File: src/rtl/fifo_arb_pkg.sv
// Shared types and defaults for the Fifo push-side arbiter.
// State encoding, default parameters and a constant-width helper.
package fifo_arb_pkg;

    typedef enum logic {
        ST_IDLE  = 1'b0,
        ST_BURST = 1'b1
    } state_t;

    localparam int DEF_NREQ      = 4;
    localparam int DEF_DW        = 8;
    localparam int DEF_MAX_BURST = 4;

    function automatic int clog2(input int n);
        int r;
        r = 0;
        while ((1 << r) < n) r++;
        return r;
    endfunction

endpackage

File: src/rtl/rr_pick.sv
// Combinational round-robin pick: first asserted request at or after ptr,
// wrapping modulo NREQ so non-power-of-2 counts never produce unused codes.
module rr_pick
    import fifo_arb_pkg::*;
#(
    parameter int NREQ = DEF_NREQ,
    localparam int IW  = clog2(NREQ)
) (
    input  logic [NREQ-1:0] req,
    input  logic [IW-1:0]   ptr,
    output logic [IW-1:0]   idx,
    output logic            any
);

    logic [IW-1:0] j;

    assign any = |req;

    // Scan farthest-first so the candidate closest to ptr is written last and wins.
    always_comb begin
        idx = '0;
        j   = '0;
        for (int k = NREQ - 1; k >= 0; k--) begin
            j = IW'((int'(ptr) + k) % NREQ);
            if (req[j]) idx = j;
        end
    end

endmodule

File: src/rtl/fifo_push_arbiter.sv
// Shares one Fifo push port between NREQ producers: round-robin grant,
// bursts of up to MAX_BURST beats, push gated by fifo_full.
module fifo_push_arbiter
    import fifo_arb_pkg::*;
#(
    parameter int NREQ      = DEF_NREQ,
    parameter int DW        = DEF_DW,
    parameter int MAX_BURST = DEF_MAX_BURST,
    localparam int IW       = clog2(NREQ)
) (
    input  logic               clk,
    input  logic               rst,
    input  logic [NREQ-1:0]    req_valid,
    input  logic [NREQ*DW-1:0] req_data,
    output logic [NREQ-1:0]    req_ready,
    input  logic               fifo_full,
    output logic               fifo_push,
    output logic [DW-1:0]      fifo_din,
    output logic [IW-1:0]      grant_id,
    output logic               busy
);

    localparam int            BW      = clog2(MAX_BURST + 1);
    localparam logic [BW-1:0] LAST    = BW'(MAX_BURST - 1);
    localparam logic [IW-1:0] LAST_ID = IW'(NREQ - 1);

    state_t        state, state_nx;
    logic [IW-1:0] owner, owner_nx;
    logic [IW-1:0] rr_ptr, rr_ptr_nx;
    logic [BW-1:0] beat_cnt, beat_nx;
    logic [IW-1:0] pick_idx;
    logic          pick_any;
    logic          own_valid;
    logic          xfer;

    rr_pick #(.NREQ(NREQ)) u_pick (
        .req (req_valid),
        .ptr (rr_ptr),
        .idx (pick_idx),
        .any (pick_any)
    );

    assign own_valid = req_valid[owner];
    assign xfer      = (state == ST_BURST) & own_valid & ~fifo_full;

    always_ff @(posedge clk) begin
        if (rst) begin
            state    <= ST_IDLE;
            owner    <= '0;
            rr_ptr   <= '0;
            beat_cnt <= '0;
        end else begin
            state    <= state_nx;
            owner    <= owner_nx;
            rr_ptr   <= rr_ptr_nx;
            beat_cnt <= beat_nx;
        end
    end

    always_comb begin
        state_nx  = state;
        owner_nx  = owner;
        rr_ptr_nx = rr_ptr;
        beat_nx   = beat_cnt;
        case (state)
            ST_IDLE: begin
                if (pick_any) begin
                    state_nx = ST_BURST;
                    owner_nx = pick_idx;
                    beat_nx  = '0;
                end
            end
            ST_BURST: begin
                if (xfer) beat_nx = beat_cnt + 1'b1;
                // A full Fifo alone stalls the owner; only a completed burst or a dropped valid releases.
                if ((xfer && beat_cnt == LAST) || (!own_valid && !xfer)) begin
                    state_nx  = ST_IDLE;
                    rr_ptr_nx = (owner == LAST_ID) ? '0 : owner + 1'b1;
                    beat_nx   = '0;
                end
            end
            default: state_nx = ST_IDLE;
        endcase
    end

    always_comb begin
        req_ready = '0;
        fifo_push = 1'b0;
        fifo_din  = '0;
        grant_id  = '0;
        busy      = 1'b0;
        if (!rst && state == ST_BURST) begin
            busy             = 1'b1;
            grant_id         = owner;
            req_ready[owner] = ~fifo_full;
            fifo_push        = xfer;
            fifo_din         = req_data[int'(owner) * DW +: DW];
        end
    end

endmodule

File: config.mk
export PLATFORM = asap7
export DESIGN_NAME = fifo_push_arbiter
export DESIGN_NICKNAME = d
export VERILOG_FILES = /design/src/rtl/fifo_arb_pkg.sv /design/src/rtl/rr_pick.sv /design/src/rtl/fifo_push_arbiter.sv
export SDC_FILE = /design/constraint.sdc
export NUM_CORES = 1
export LEC_CHECK = 0
export ABC_AREA = 0
export BUFFER_PORTS_ARGS = -buffer_cell BUFx2_ASAP7_75t_R
export CAP_MARGIN = 5
export CORE_ASPECT_RATIO = 1.75
export CORE_UTILIZATION = 45
export CORNER = TC
export DETAILED_ROUTE_END_ITERATION = 8
export PLACE_DENSITY = 0.79
export SLEW_MARGIN = 20
export SYNTH_ARGS = -nofsm -noshare
export SYNTH_HDL_FRONTEND = slang
export SYNTH_SLANG_ARGS = --single-unit
File: constraint.sdc
# times in ps, capacitances in fF
create_clock -name clk -period 303 [get_ports clk]
set_clock_uncertainty 5 [all_clocks]
set_input_delay 15.15 -clock clk [delete_from_list [all_inputs] [get_ports clk]]
set_output_delay 15.15 -clock clk [all_outputs]
set_load 1 [all_outputs]
; Word-level counts from Yosys, hierarchy flattened
; Index checks and enable logic that the tools add are counted.
[word_totals]
input_bits = 39
n_memories = 0
ram_bits = 0
output_inout_bits = 16
ff_bits = 8
word_cells = 66
mem_bits_ro = 0
latchBits = 0
[op_classes]
n_reduce_logical = 12
shifts = 1
multipliers = 0
add_sub_neg = 5
bitwise_logic = 5
div_mod_pow = 0
magnitude_cmp = 6
muxes = 29
eq_ne = 4
[op_table]
columns = operator, count
row1 = 32-bit by 6-bit indexed part select with 8-bit output, 1
row2 = "2-bit by 3-bit < comparator with 1-bit output, second input constant", 5
row3 = 2-bit two-way mux, 6
row4 = 1-bit binary-select mux with 2-bit select, 5
row5 = 1-bit two-way mux, 10
row6 = 3-bit two-way mux, 3
row7 = 8-bit two-way mux, 1
row8 = 3-bit one-hot mux with 2 select lines, 1
row9 = 2-bit AND reduction, 3
row10 = "2-bit by 1-bit adder with 2-bit output, second input constant", 2
row11 = "2-bit adder, second input constant", 2
row12 = 4-bit bitwise AND, 1
row13 = 1-bit logical AND, 4
row14 = 4-bit two-way mux, 1
row15 = 4-bit OR reduction, 1
row16 = "3-bit by 1-bit adder with 3-bit output, second input constant", 1
row17 = "3-bit by 2-bit == test with 1-bit output, second input constant", 1
row18 = 1-bit zero test, 3
row19 = "3-bit by 1-bit != test with 1-bit output, second input constant", 1
row20 = 1-bit bitwise AND, 2
row21 = 1-bit demux with 2-bit select, 1
row22 = "2-bit == test, second input constant", 1
row23 = "2-bit by 1-bit >= comparator with 1-bit output, second input constant", 1
row24 = "2-bit != test, second input constant", 1
row25 = 3 further kinds, 4

; Logic depth before layout (Yosys ltp)
; Gate-level depths: netlist of run 1.
[logic_depth]
ltp_word = 9
mapped_depth = 5
depth_no_buf = 5

; Hierarchy
; A second synthesis of run 1 with hierarchy kept.
[unflattened]
cells_unflattened = 135
area_unflattened_um2 = 13.443
[modules_own_cells]
columns = module, n_inst, seq_area_each_um2, cells_per_inst, area_each_um2
row1 = fifo_push_arbiter, 1, 2.333, 121, 12.160
row2 = rr_pick, 1, 0.000, 14, 1.283

; Least setup slack after synthesis of run 1
; OpenSTA, ideal clock, no wires.
[synth_timing]
kind = flip-flop to flip-flop
from = register owner[0]
to = register beat_cnt[2]
setup_time_ps = 20.2
synth_period_minus_slack_ps = 220.7
stages_incl_launch_ff = 6
required_ps = 277.8
path_buffers = 0
arrival_ps = 195.5
setup_slack_ps = 82.3
path_cell_list = DFFHQNx1 -> AND2x2 -> AO211x2 -> AND3x2 -> AO21x1 -> AND3x2
[synth_between]
elab_chain_cells = 9
word_cells_on_any_way = 13
cone_classes = 1 x eq/ne / 4 x mux / 2 x bitwise / 6 x reduce/logical
[synth_rtl]
columns = item, line_no
row1 = start: declaration, fifo_push_arbiter.sv:28  ; logic [IW-1:0] owner, owner_nx;
row2 = start signal: assignment, fifo_push_arbiter.sv:54  ; owner <= owner_nx;
row3 = 1-bit binary-select mux with 2-bit select (*), fifo_push_arbiter.sv:43  ; assign own_valid = req_valid[owner];
row4 = 1-bit two-way mux (implied by the code) (*), fifo_push_arbiter.sv:43
row5 = 1-bit bitwise AND (2 in a row), fifo_push_arbiter.sv:44  ; assign xfer = (state == ST_BURST) & own_valid & ~fifo_full;
row6 = 1-bit zero test, fifo_push_arbiter.sv:76  ; if ((xfer && beat_cnt == LAST) || (!own_valid && !xfer)) begin
row7 = 1-bit logical AND, fifo_push_arbiter.sv:76
row8 = 1-bit logical OR, fifo_push_arbiter.sv:76
row9 = 3-bit two-way mux or 3-bit by 1-bit != test with 1-bit output (tied branches), n/a
row10 = 3-bit one-hot mux with 2 select lines or 2-bit AND reduction (tied branches), n/a
row11 = end signal: assignment, fifo_push_arbiter.sv:56  ; beat_cnt <= beat_nx;
row12 = end: declaration, fifo_push_arbiter.sv:30  ; logic [BW-1:0] beat_cnt, beat_nx;
; Mark *: on every way between the ends. The rest lies on a longest branch, timed or not. The select of a mux whose other input is x is not followed.
; A chain may end at the register's enable or synchronous reset.

; Worst setup path in the final report of run 1
[layout_timing]
from = register owner[0]
to = output fifo_din[3]
[layout_between]
elab_chain_cells = 2
[layout_rtl]
columns = item, line_no
row1 = 32-bit by 6-bit indexed part select with 8-bit output, fifo_push_arbiter.sv:97  ; fifo_din = req_data[int'(owner) * DW +: DW];
row2 = 8-bit two-way mux, fifo_push_arbiter.sv:92  ; if (!rst && state == ST_BURST) begin
row3 = end: declaration, fifo_push_arbiter.sv:18  ; output logic [DW-1:0] fifo_din,
; Every way passes these cells.

==> flow_summary.yaml, run 1 <==
logic_synthesis:
  syn_area_um2: 13.28
  ys_seq_area_share_pct: 17.56
  syn_area_per_cell_um2: 0.1071
  syn_inst: 124
  syn_nets: 163
  synth.distinct_cells: 25
  yosys_warnings: 1
  ys_ff_latch: 8
worst_setup_path:
  cp_slowest_cell: "DFFHQNx2"
  slowest_delay_ps: 75
  crit_arrival_ps: 276
  cp_num_cells: 6
  cp-start-kind: "register"
  critPathBufInv: 2
  cp-end-kind: "primary output"
  critical_path_class: "reg -> out"
  cp.required_ps: 283
  worstPathCellList: "BUFx4f > AND2x2 > AO21x1 > OR2x2 > OA211x2 > BUFx2"
  cp_top_family: "flip-flops"
  reg2reg_depth: 5
  worstPathMaxFanout: 16
power_and_ir_drop:
  combinationalPowerShare_pct: 53.3
  total_power_mw: 0.1329
  p_int_mw: 0.08776
  vdd_ir_drop_max_mv: 1.789
  p_seq_share_pct: 30.6
  p_per_area_mw_per_mm2: 7002
  swShare_pct: 33.97
  pwr-share-clk_pct: 16.1
  p_switching_mw: 0.04515
  p_leak_nw: 17.03
global_route:
  grt_pass1_vias: 1345
  overflow: 0
  grt_pass1_wl_um: 583
  grt_max_degree: 17
  grt_usage_pct: 7.946
worst_hold_path:
  min_path_type: "in -> reg"
  hold_depth: 3
clock_network:
  cts_buffers: 3
  cts.sinks: 8
  cts-root-buf: "BUFx2"
  insertion_delay_ps: 39
  clk_pin_slew_ps: 18
  cts_tree: "done"
  cts_max_level: 1
  clockBufferDepth: 2
drt:
  num_vias: 1329
  vias_per_cell: 5.728
  drc: 0
  drt-total-wl_um: 353
  top_layer_used: "M5"
  firstDrtPassIters: 3
  wire_per_inst_um: 1.522
  wirelength_m2_um: 105
  wl_m3_um: 182
  ant_nets: 0
  drt-initial-drc-count: 56
  wl_m4_um: 40
sta:
  timing.hold.ws_ps: 6.962
  max_slew_margin_pct: 78.50
  period_minus_slack_ps: 296.5
  timing.final.crit_share_pct: 97.86
  final.setup.tns_ps: 0
  rsz0062_at_grt: "no"
  finalMaxSlewViolations: 0
  setup_viol: 0
  tightest_slew_ps: 68.78
  hold_viol: 0
  fmax_mhz: 3373
cells_and_area:
  nets: 221
  syn_to_final_growth_pct: 42.92
  layout_commonest_cell: "BUFx2"
  stdcell_count: 232
  num_antenna_cells: 0
  layout_common_cells: "BUFx2, AND2x2, AO21x1"
  layout-drive-gt1-share_pct: 66.67
run:
  drv_cap: 0
placement:
  hpwl_um: 302.5
  gp_congestion: 0.4943
  io_buffers: 54
  dp.cells: 227
floorplan:
  die_w_um: 6.106
  coreArea_um2: 28.43
  fp.dieH_um: 9.186
  dieArea_um2: 56.09
  io-pin-count: 55
  start_util_pct: 46.72
  rows: 26
run_status:
  outcome: "finished clean"
layer usage:
metal,track usage [%],up-vias
M1,-,551
M2,14.49,659
M3,17.13,91
M4,2.377,28
M5,4.085,0
M6,0,0
M7,0,-
worst min-delay path, stage by stage:
cell	delay (ps)
BUFx2	19
AOI211x1	10
AO32x1	21
kinds of logic after synthesis:
group	count (synthesis)	synth area share, %
simple gates	53	35.89
compound gates	44	37.54
buf+inv	18	7.794
flops	8	17.56
xor+xnor	1	1.207
registers in the layout (all words and copies together) (netlist names):
| name | count |
|---|---|
| beat_cnt | 3 |
| owner | 2 |
| rr_ptr | 2 |
| state | 1 |
synth_stat cells, drive strengths merged:
master  number  area, µm²
AO31         1     0.2333
OR5          1     0.1166
INV         11     0.4957
NOR2         3     0.2624
OR3          3     0.2624
AND3         7     0.6415
AO222        1     0.1750
NAND2        4     0.4082
OR2         11     0.9623
AO21        22      1.925
BUF          7     0.5395
AO211        2     0.4666
AOI21        2     0.2333
AO32         4     0.4957
XOR2         1     0.1604
DFFHQN       8      2.333
OR4          1     0.1021
AND2        23      2.012
AOI211       1     0.1750
OA211       11      1.283
final timing paths:
check	start	end	slack, ps
hold reg to reg	beat_cnt[2]$_SDFFE_PP0P_	beat_cnt[2]$_SDFFE_PP0P_	58
setup reg to reg	owner[0]$_SDFFE_PP0P_	beat_cnt[2]$_SDFFE_PP0P_	49
setup / recovery	owner[0]$_SDFFE_PP0P_	fifo_din[3]	6
hold / removal	rst	owner[0]$_SDFFE_PP0P_	7
layout make-up:
| type | count | area, µm² |
|---|---|---|
| repair buffers | 60 | 4.491 |
| inverters | 11 | 0.4957 |
| well taps | 52 | 1.516 |
| fillers | 202 | 9.448 |
| flip-flops and latches | 8 | 2.347 |
| clock buffers | 3 | 0.2187 |
| multi-input cells | 98 | 9.914 |
power groups by stage:
stage / Combinational, mW / Clock (mW) / Sequential, mW
global placement: 0.0680 / 0 / 0.0415
detailed placement: 0.0688 / 0 / 0.0417
CTS: 0.0690 / 0.0216 / 0.0408
finish: 0.0708 / 0.0215 / 0.0406
floorplan: 0.0524 / 0 / 0.0406
global route: 0.0743 / 0.0223 / 0.0411
stage by stage:
stage	setup WS (ps)	instance area, µm²	util, %
floorplan	82.28	13.28	-
global placement	44.11	18.55	65.23
detailed placement	38.82	18.55	65.23
CTS	1.460	18.78	66.05
global route	0.4729	18.98	66.77
finish	6.492	18.98	66.77
timing repair:
action | CTS | global route
pin swaps | 0 | 0
hold endpoints to repair | 0 | 0
hold buffers | 0 | 0
gates cloned | 0 | 0
setup endpoints to repair | 5 | 5
resized for setup | 1 | 1
setup buffers | 0 | 2
No activity file was read; power rests on OpenSTA's default activity.
==> run 2, diff against run 1 <==
==> constraint.sdc (replaced) <==
# times in ps, capacitances in fF
create_clock -name clk -period 303 [get_ports clk]
set_clock_uncertainty 5 [all_clocks]
set_input_delay 60.6 -clock clk [delete_from_list [all_inputs] [get_ports clk]]
set_output_delay 60.6 -clock clk [all_outputs]
set_load 1 [all_outputs]
==> run 2 against run 1 <==
  * The run now ends with setup timing unresolved
  * Global-route usage barely moved
  * Sequential power fell by 3%
  * First-iteration DRC count fell by 18%
  * Via count barely moved
  * Register-to-register slack got worse by 17 ps
  * Critical path depth did not move
  * Combinational power rose by 10%
  * Final cell count rose by 1.7%
  * Die area did not move
  * Sequential cell count did not move
  * Critical path type unchanged
  * Largest cell class unchanged
  * Largest power group unchanged
==> flow_summary.yaml, run 2 (synthesized netlist as in run 1, its figures left out) <==
sta:
  hold_viol: 0
  period_minus_slack_ps: 321.3
  timing.hold.ws_ps: 53.53
  fmax_mhz: 3112
  rsz0062_at_grt: "yes"
  setup_viol: 9
  finalMaxSlewViolations: 0
  tightest_slew_ps: 78.74
  timing.final.crit_share_pct: 106.0
  fin_ws_ps: -18.29
  max_slew_margin_pct: 75.39
worst_hold_path:
  min_path_type: "in -> reg"
  hold_depth: 3
  min_from: "rst"
  min_to: "owner[0]$_SDFFE_PP0P_"
worst_setup_path:
  worstReg2RegEnd: "rr_ptr[1]$_SDFFE_PP0P_"
  reg2reg_depth: 8
  cp_slowest_cell: "DFFHQNx1"
  cp_top_family: "flip-flops"
  crit_arrival_ps: 256
  worstPathCellList: "BUFx3 > AND2x4 > AO21x1 > OR2x2 > OA211x2 > BUFx3"
  ff2ff_setup_slack_ps: 32
  cp.required_ps: 237
  worstPathMaxFanout: 6
  cp-start-kind: "register"
  cp-end-kind: "primary output"
  critPathMostFrequentCell: "BUFx3"
  critPathBufInv: 2
  r2r-start: "owner[0]$_SDFFE_PP0P_"
  slowest_delay_ps: 67
  critical_path_class: "reg -> out"
clock_network:
  clk_pin_slew_ps: 15
  cts_buffers: 3
  cts-root-buf: "BUFx2"
  cts_tree: "done"
  cts.sinks: 8
  insertion_delay_ps: 37
  cts_max_level: 1
  clockBufferDepth: 2
floorplan:
  start_util_pct: 46.72
  dieArea_um2: 56.09
  die_w_um: 6.106
  fp.dieH_um: 9.186
  coreArea_um2: 28.43
  io-pin-count: 55
  rows: 26
power_and_ir_drop:
  vdd_ir_drop_max_mv: 2.216
  total_power_mw: 0.1375
  p_leak_nw: 18.25
  p_per_area_mw_per_mm2: 7018
cells_and_area:
  layout-drive-gt1-share_pct: 66.85
  finish.utilization_pct: 68.92
  fill_cells: 186
  reg.largest.list: "beat_cnt (3), owner (2), rr_ptr (2)"
  syn_to_final_growth_pct: 47.53
  largest-register: "beat_cnt"
  layout_commonest_cell: "BUFx2"
  largest_reg_flops: 3
  layout_common_cells: "BUFx2, AO21x1, AND2x2"
  nets: 225
  num_antenna_cells: 0
  stdcell_count: 236
placement:
  dp.cells: 227
  gp_congestion: 0.4959
  hpwl_um: 300.5
  io_buffers: 54
  post-place-ws_ps: 21.80
drt:
  drc: 0
  wire_per_inst_um: 1.500
  ant_nets: 0
  firstDrtPassIters: 3
  drt-total-wl_um: 354
  drt-initial-drc-count: 46
  num_vias: 1328
  vias_per_cell: 5.627
run_status:
  failed_checks: "setup timing"
  outcome: "finished, violations left"
global_route:
  grt_max_degree: 22
  grt_pass1_wl_um: 579
  overflow: 0
  grt_pass1_vias: 1408
  grt_usage_pct: 7.913
run:
  drv_cap: 0
run 2: final cells by class:
type                    count  area [µm²]  area share, %
clock buffers               3      0.2187          1.116
well taps                  52       1.516          7.738
repair buffers             64       4.986          25.45
flip-flops and latches      8       2.333          11.90
multi-input cells          98       10.03          51.19
inverters                  11      0.5103          2.604
run 2: repair_timing:
| action | 4_1_cts | 5_1_grt |
|---|---|---|
| setup endpoints to repair | 8 | 9 |
| resized for setup | 4 | 8 |
| hold buffers | 0 | 0 |
| pin swaps | 1 | 3 |
| setup buffers | 3 | 3 |
run 2: worst max-delay path by stage:
stage / from / end / slack (ps) / cells past startpoint
global route: owner[0]$_SDFFE_PP0P_ / fifo_din[7] / -25 / 6
detailed placement: owner[0]$_SDFFE_PP0P_ / fifo_din[4] / 22 / 6
floorplan: owner[0]$_SDFFE_PP0P_ / fifo_din[0] / 37 / 5
finish: owner[0]$_SDFFE_PP0P_ / fifo_din[7] / -18 / 6
CTS: owner[0]$_SDFFE_PP0P_ / fifo_din[4] / -16 / 5
global placement: owner[0]$_SDFFE_PP0P_ / fifo_din[4] / 24 / 6
run 2: where the power goes:
| part | switching, mW | internal [mW] |
|---|---|---|
| Sequential | 0.00353 | 0.0356 |
| Combinational | 0.0317 | 0.0465 |
| Clock | 0.0101 | 0.0101 |
| Total | 0.0453 | 0.0922 |
run 2: metal layers:
| layer | GRT usage (%) | wire length, µm | vias to the layer above |
|---|---|---|---|
| M1 | - | - | 559 |
| M4 | 1.743 | 34 | 27 |
| M5 | 4.960 | 28 | 0 |
| M7 | 0 | 0 | - |
| M3 | 17.13 | 181 | 80 |
| M2 | 14.05 | 109 | 662 |
| M6 | 0 | 0 | 0 |
run 2: worst reg2reg max path: stages (launching register included):
cell and delay, ps:
DFFHQNx1 67, BUFx3 33, BUFx3 22, AND2x2 20, AO211x2 26, BUFx3 20, AO31x2 25, NAND2x1 13
OA211x2 29
run 2: metrics by stage:
stage,setup TNS (ps),cell area [µm²]
4_1_cts,-119.5,19.13
2_1_floorplan,0,13.28
5_1_grt,-198.0,19.60
3_5_place_dp,0,18.55
6_report,-132.2,19.60
3_3_place_gp,0,18.55
==> run 3, diff against run 2 <==
CORE_UTILIZATION = 42   (was 45)
PLACE_DENSITY = 0.78   (was 0.79)
SETUP_SLACK_MARGIN = 50.0   (was unset)
clock period = 287 ps   (was 303 ps; I/O delays follow)
==> run 3 against run 2 <==
  * The run still ends with setup timing unresolved
  * Largest power group unchanged
  * Sequential share of layout area is 0.079 points lower
  * Highest routed layer unchanged
  * Utilization is 4.7 points lower
  * Total power is 5.6% higher
==> flow_summary.yaml, run 3 (synthesized netlist as in run 1, its figures left out) <==
run_status:
  outcome: "finished, violations left"
  failed_checks: "setup timing"
drt:
  drt-initial-drc-count: 44
  num_vias: 1397
  vias_per_cell: 5.821
  wl_m3_um: 206
  wire_per_inst_um: 1.608
  ant_nets: 0
  drc: 0
  top_layer_used: "M5"
  drt-total-wl_um: 386
  wirelength_m2_um: 114
  wl_m4_um: 46
  firstDrtPassIters: 3
cells_and_area:
  layout-drive-gt1-share_pct: 66.67
  largest-register: "beat_cnt"
  syn_to_final_growth_pct: 48.52
  finalInstanceArea_um2: 19.73
  nets: 227
  largest_reg_flops: 3
  reg.largest.list: "beat_cnt (3), owner (2), rr_ptr (2)"
  stdcell_count: 240
  layout_commonest_cell: "BUFx2"
  finish.utilization_pct: 64.24
  layout_common_cells: "BUFx2, AND2x2, AO21x1"
  fill_cells: 206
  num_antenna_cells: 0
floorplan:
  dieArea_um2: 59.00
  die_w_um: 6.251
  rows: 27
  start_util_pct: 43.26
  fp.dieH_um: 9.439
  io-pin-count: 55
  coreArea_um2: 30.71
clock_network:
  cts-root-buf: "BUFx2"
  clockBufferDepth: 2
  cts_buffers: 3
  cts.sinks: 8
  cts_max_level: 1
  insertion_delay_ps: 37
  clk_pin_slew_ps: 15
  cts_tree: "done"
  cts_hold_buffers: 0
placement:
  io_buffers: 54
  post-place-ws_ps: 11.98
  gp_congestion: 0.5159
  hpwl_um: 312.2
  dp.cells: 230
  placed_cell_area_um2: 18.75
power_and_ir_drop:
  p_int_mw: 0.09609
  vdd_ir_drop_max_mv: 2.301
  total_power_mw: 0.1453
  p_seq_share_pct: 28.5
  combinationalPowerShare_pct: 56.9
  pwr-share-clk_pct: 14.6
  p_switching_mw: 0.04918
  p_leak_nw: 17.98
  swShare_pct: 33.85
  p_per_area_mw_per_mm2: 7365
sta:
  timing.hold.ws_ps: 55.98
  final.setup.tns_ps: -160.1
  period_minus_slack_ps: 306.9
  max_slew_margin_pct: 78.53
  finalMaxSlewViolations: 0
  fmax_mhz: 3258
  setup_viol: 9
  tightest_slew_ps: 68.72
  hold_viol: 0
  timing.final.crit_share_pct: 106.9
  fin_ws_ps: -19.89
  rsz0062_at_grt: "yes"
worst_hold_path:
  min_path_type: "reg -> reg"
  min_from: "beat_cnt[2]$_SDFFE_PP0P_"
global_route:
  grt_usage_pct: 8.114
  grt_pass1_wl_um: 599
  grt_max_degree: 19
  grt_pass1_vias: 1390
  overflow: 0
worst_setup_path:
  startpoint: "owner[0]$_SDFFE_PP0P_"
  cp.required_ps: 225
  cp-start-kind: "register"
  critical_path_class: "reg -> out"
  cp-end-kind: "primary output"
  worstPathMaxFanout: 16
  r2r-start: "owner[0]$_SDFFE_PP0P_"
  crit_arrival_ps: 244
run:
  drv_cap: 0
run 3: cell count changes in the layout (fill, tap and decap cells not counted):
| cell | change |
|---|---|
| AND2x2 | +2 |
| AND2x4 | -2 |
| AND3x2 | -1 |
| AND3x4 | +1 |
| BUFx2 | +7 |
| BUFx3 | -7 |
| INVx1 | +1 |
| NOR2x2 | +1 |
run 3: critical path, cell delays in order, from the launching register on:
cell      delay, ps
DFFHQNx1         57
BUFx6f           29
AND2x2           22
AO21x1           21
OR2x2            22
OA211x2          34
BUFx2            21
run 3: cell type report:
class / instances / area, µm² / area share [%]
Multi-Input combinational cell: 99 / 10.16 / 51.52
Timing Repair Buffer: 64 / 4.884 / 24.76
Sequential cell: 8 / 2.333 / 11.83
Tap cell: 54 / 1.575 / 7.982
Inverter: 11 / 0.5103 / 2.587
Clock buffer: 3 / 0.2187 / 1.109
Timing Repair inverter: 1 / 0.04374 / 0.2217
run 3: worst paths after layout:
| path | to | slack, ps | depth (start not counted) |
|---|---|---|---|
| worst max register to register | beat_cnt[0]$_SDFFE_PP0P_ | 14 | 8 |
| worst min register to register | beat_cnt[2]$_SDFFE_PP0P_ | 56 | 2 |
| worst max-delay path | fifo_din[1] | -20 | 6 |
| worst min-delay path | beat_cnt[2]$_SDFFE_PP0P_ | 56 | 2 |
run 3: per-layer routing:
| metal | vias up | GRT usage, % |
|---|---|---|
| M1 | 564 | - |
| M2 | 724 | 14.15 |
| M3 | 90 | 18.47 |
| M4 | 19 | 2.601 |
| M5 | 0 | 3.429 |
| M6 | 0 | 0 |
| M7 | - | 0 |
run 3: power by group through the flow:
stage               sequential (mW)  combinational, mW  clock (mW)
floorplan                    0.0429             0.0569           0
global placement             0.0425             0.0744           0
detailed placement           0.0427             0.0759           0
CTS                          0.0415             0.0802      0.0215
global route                 0.0417             0.0860      0.0226
finish                       0.0415             0.0827      0.0212
run 3: what timing repair did:
| action | 4_1_cts | 5_1_grt |
|---|---|---|
| pin swaps | 0 | 0 |
| setup endpoints to repair | 20 | 21 |
| cloned | 2 | 0 |
| gates resized for setup | 4 | 0 |
| setup buffers | 2 | 3 |
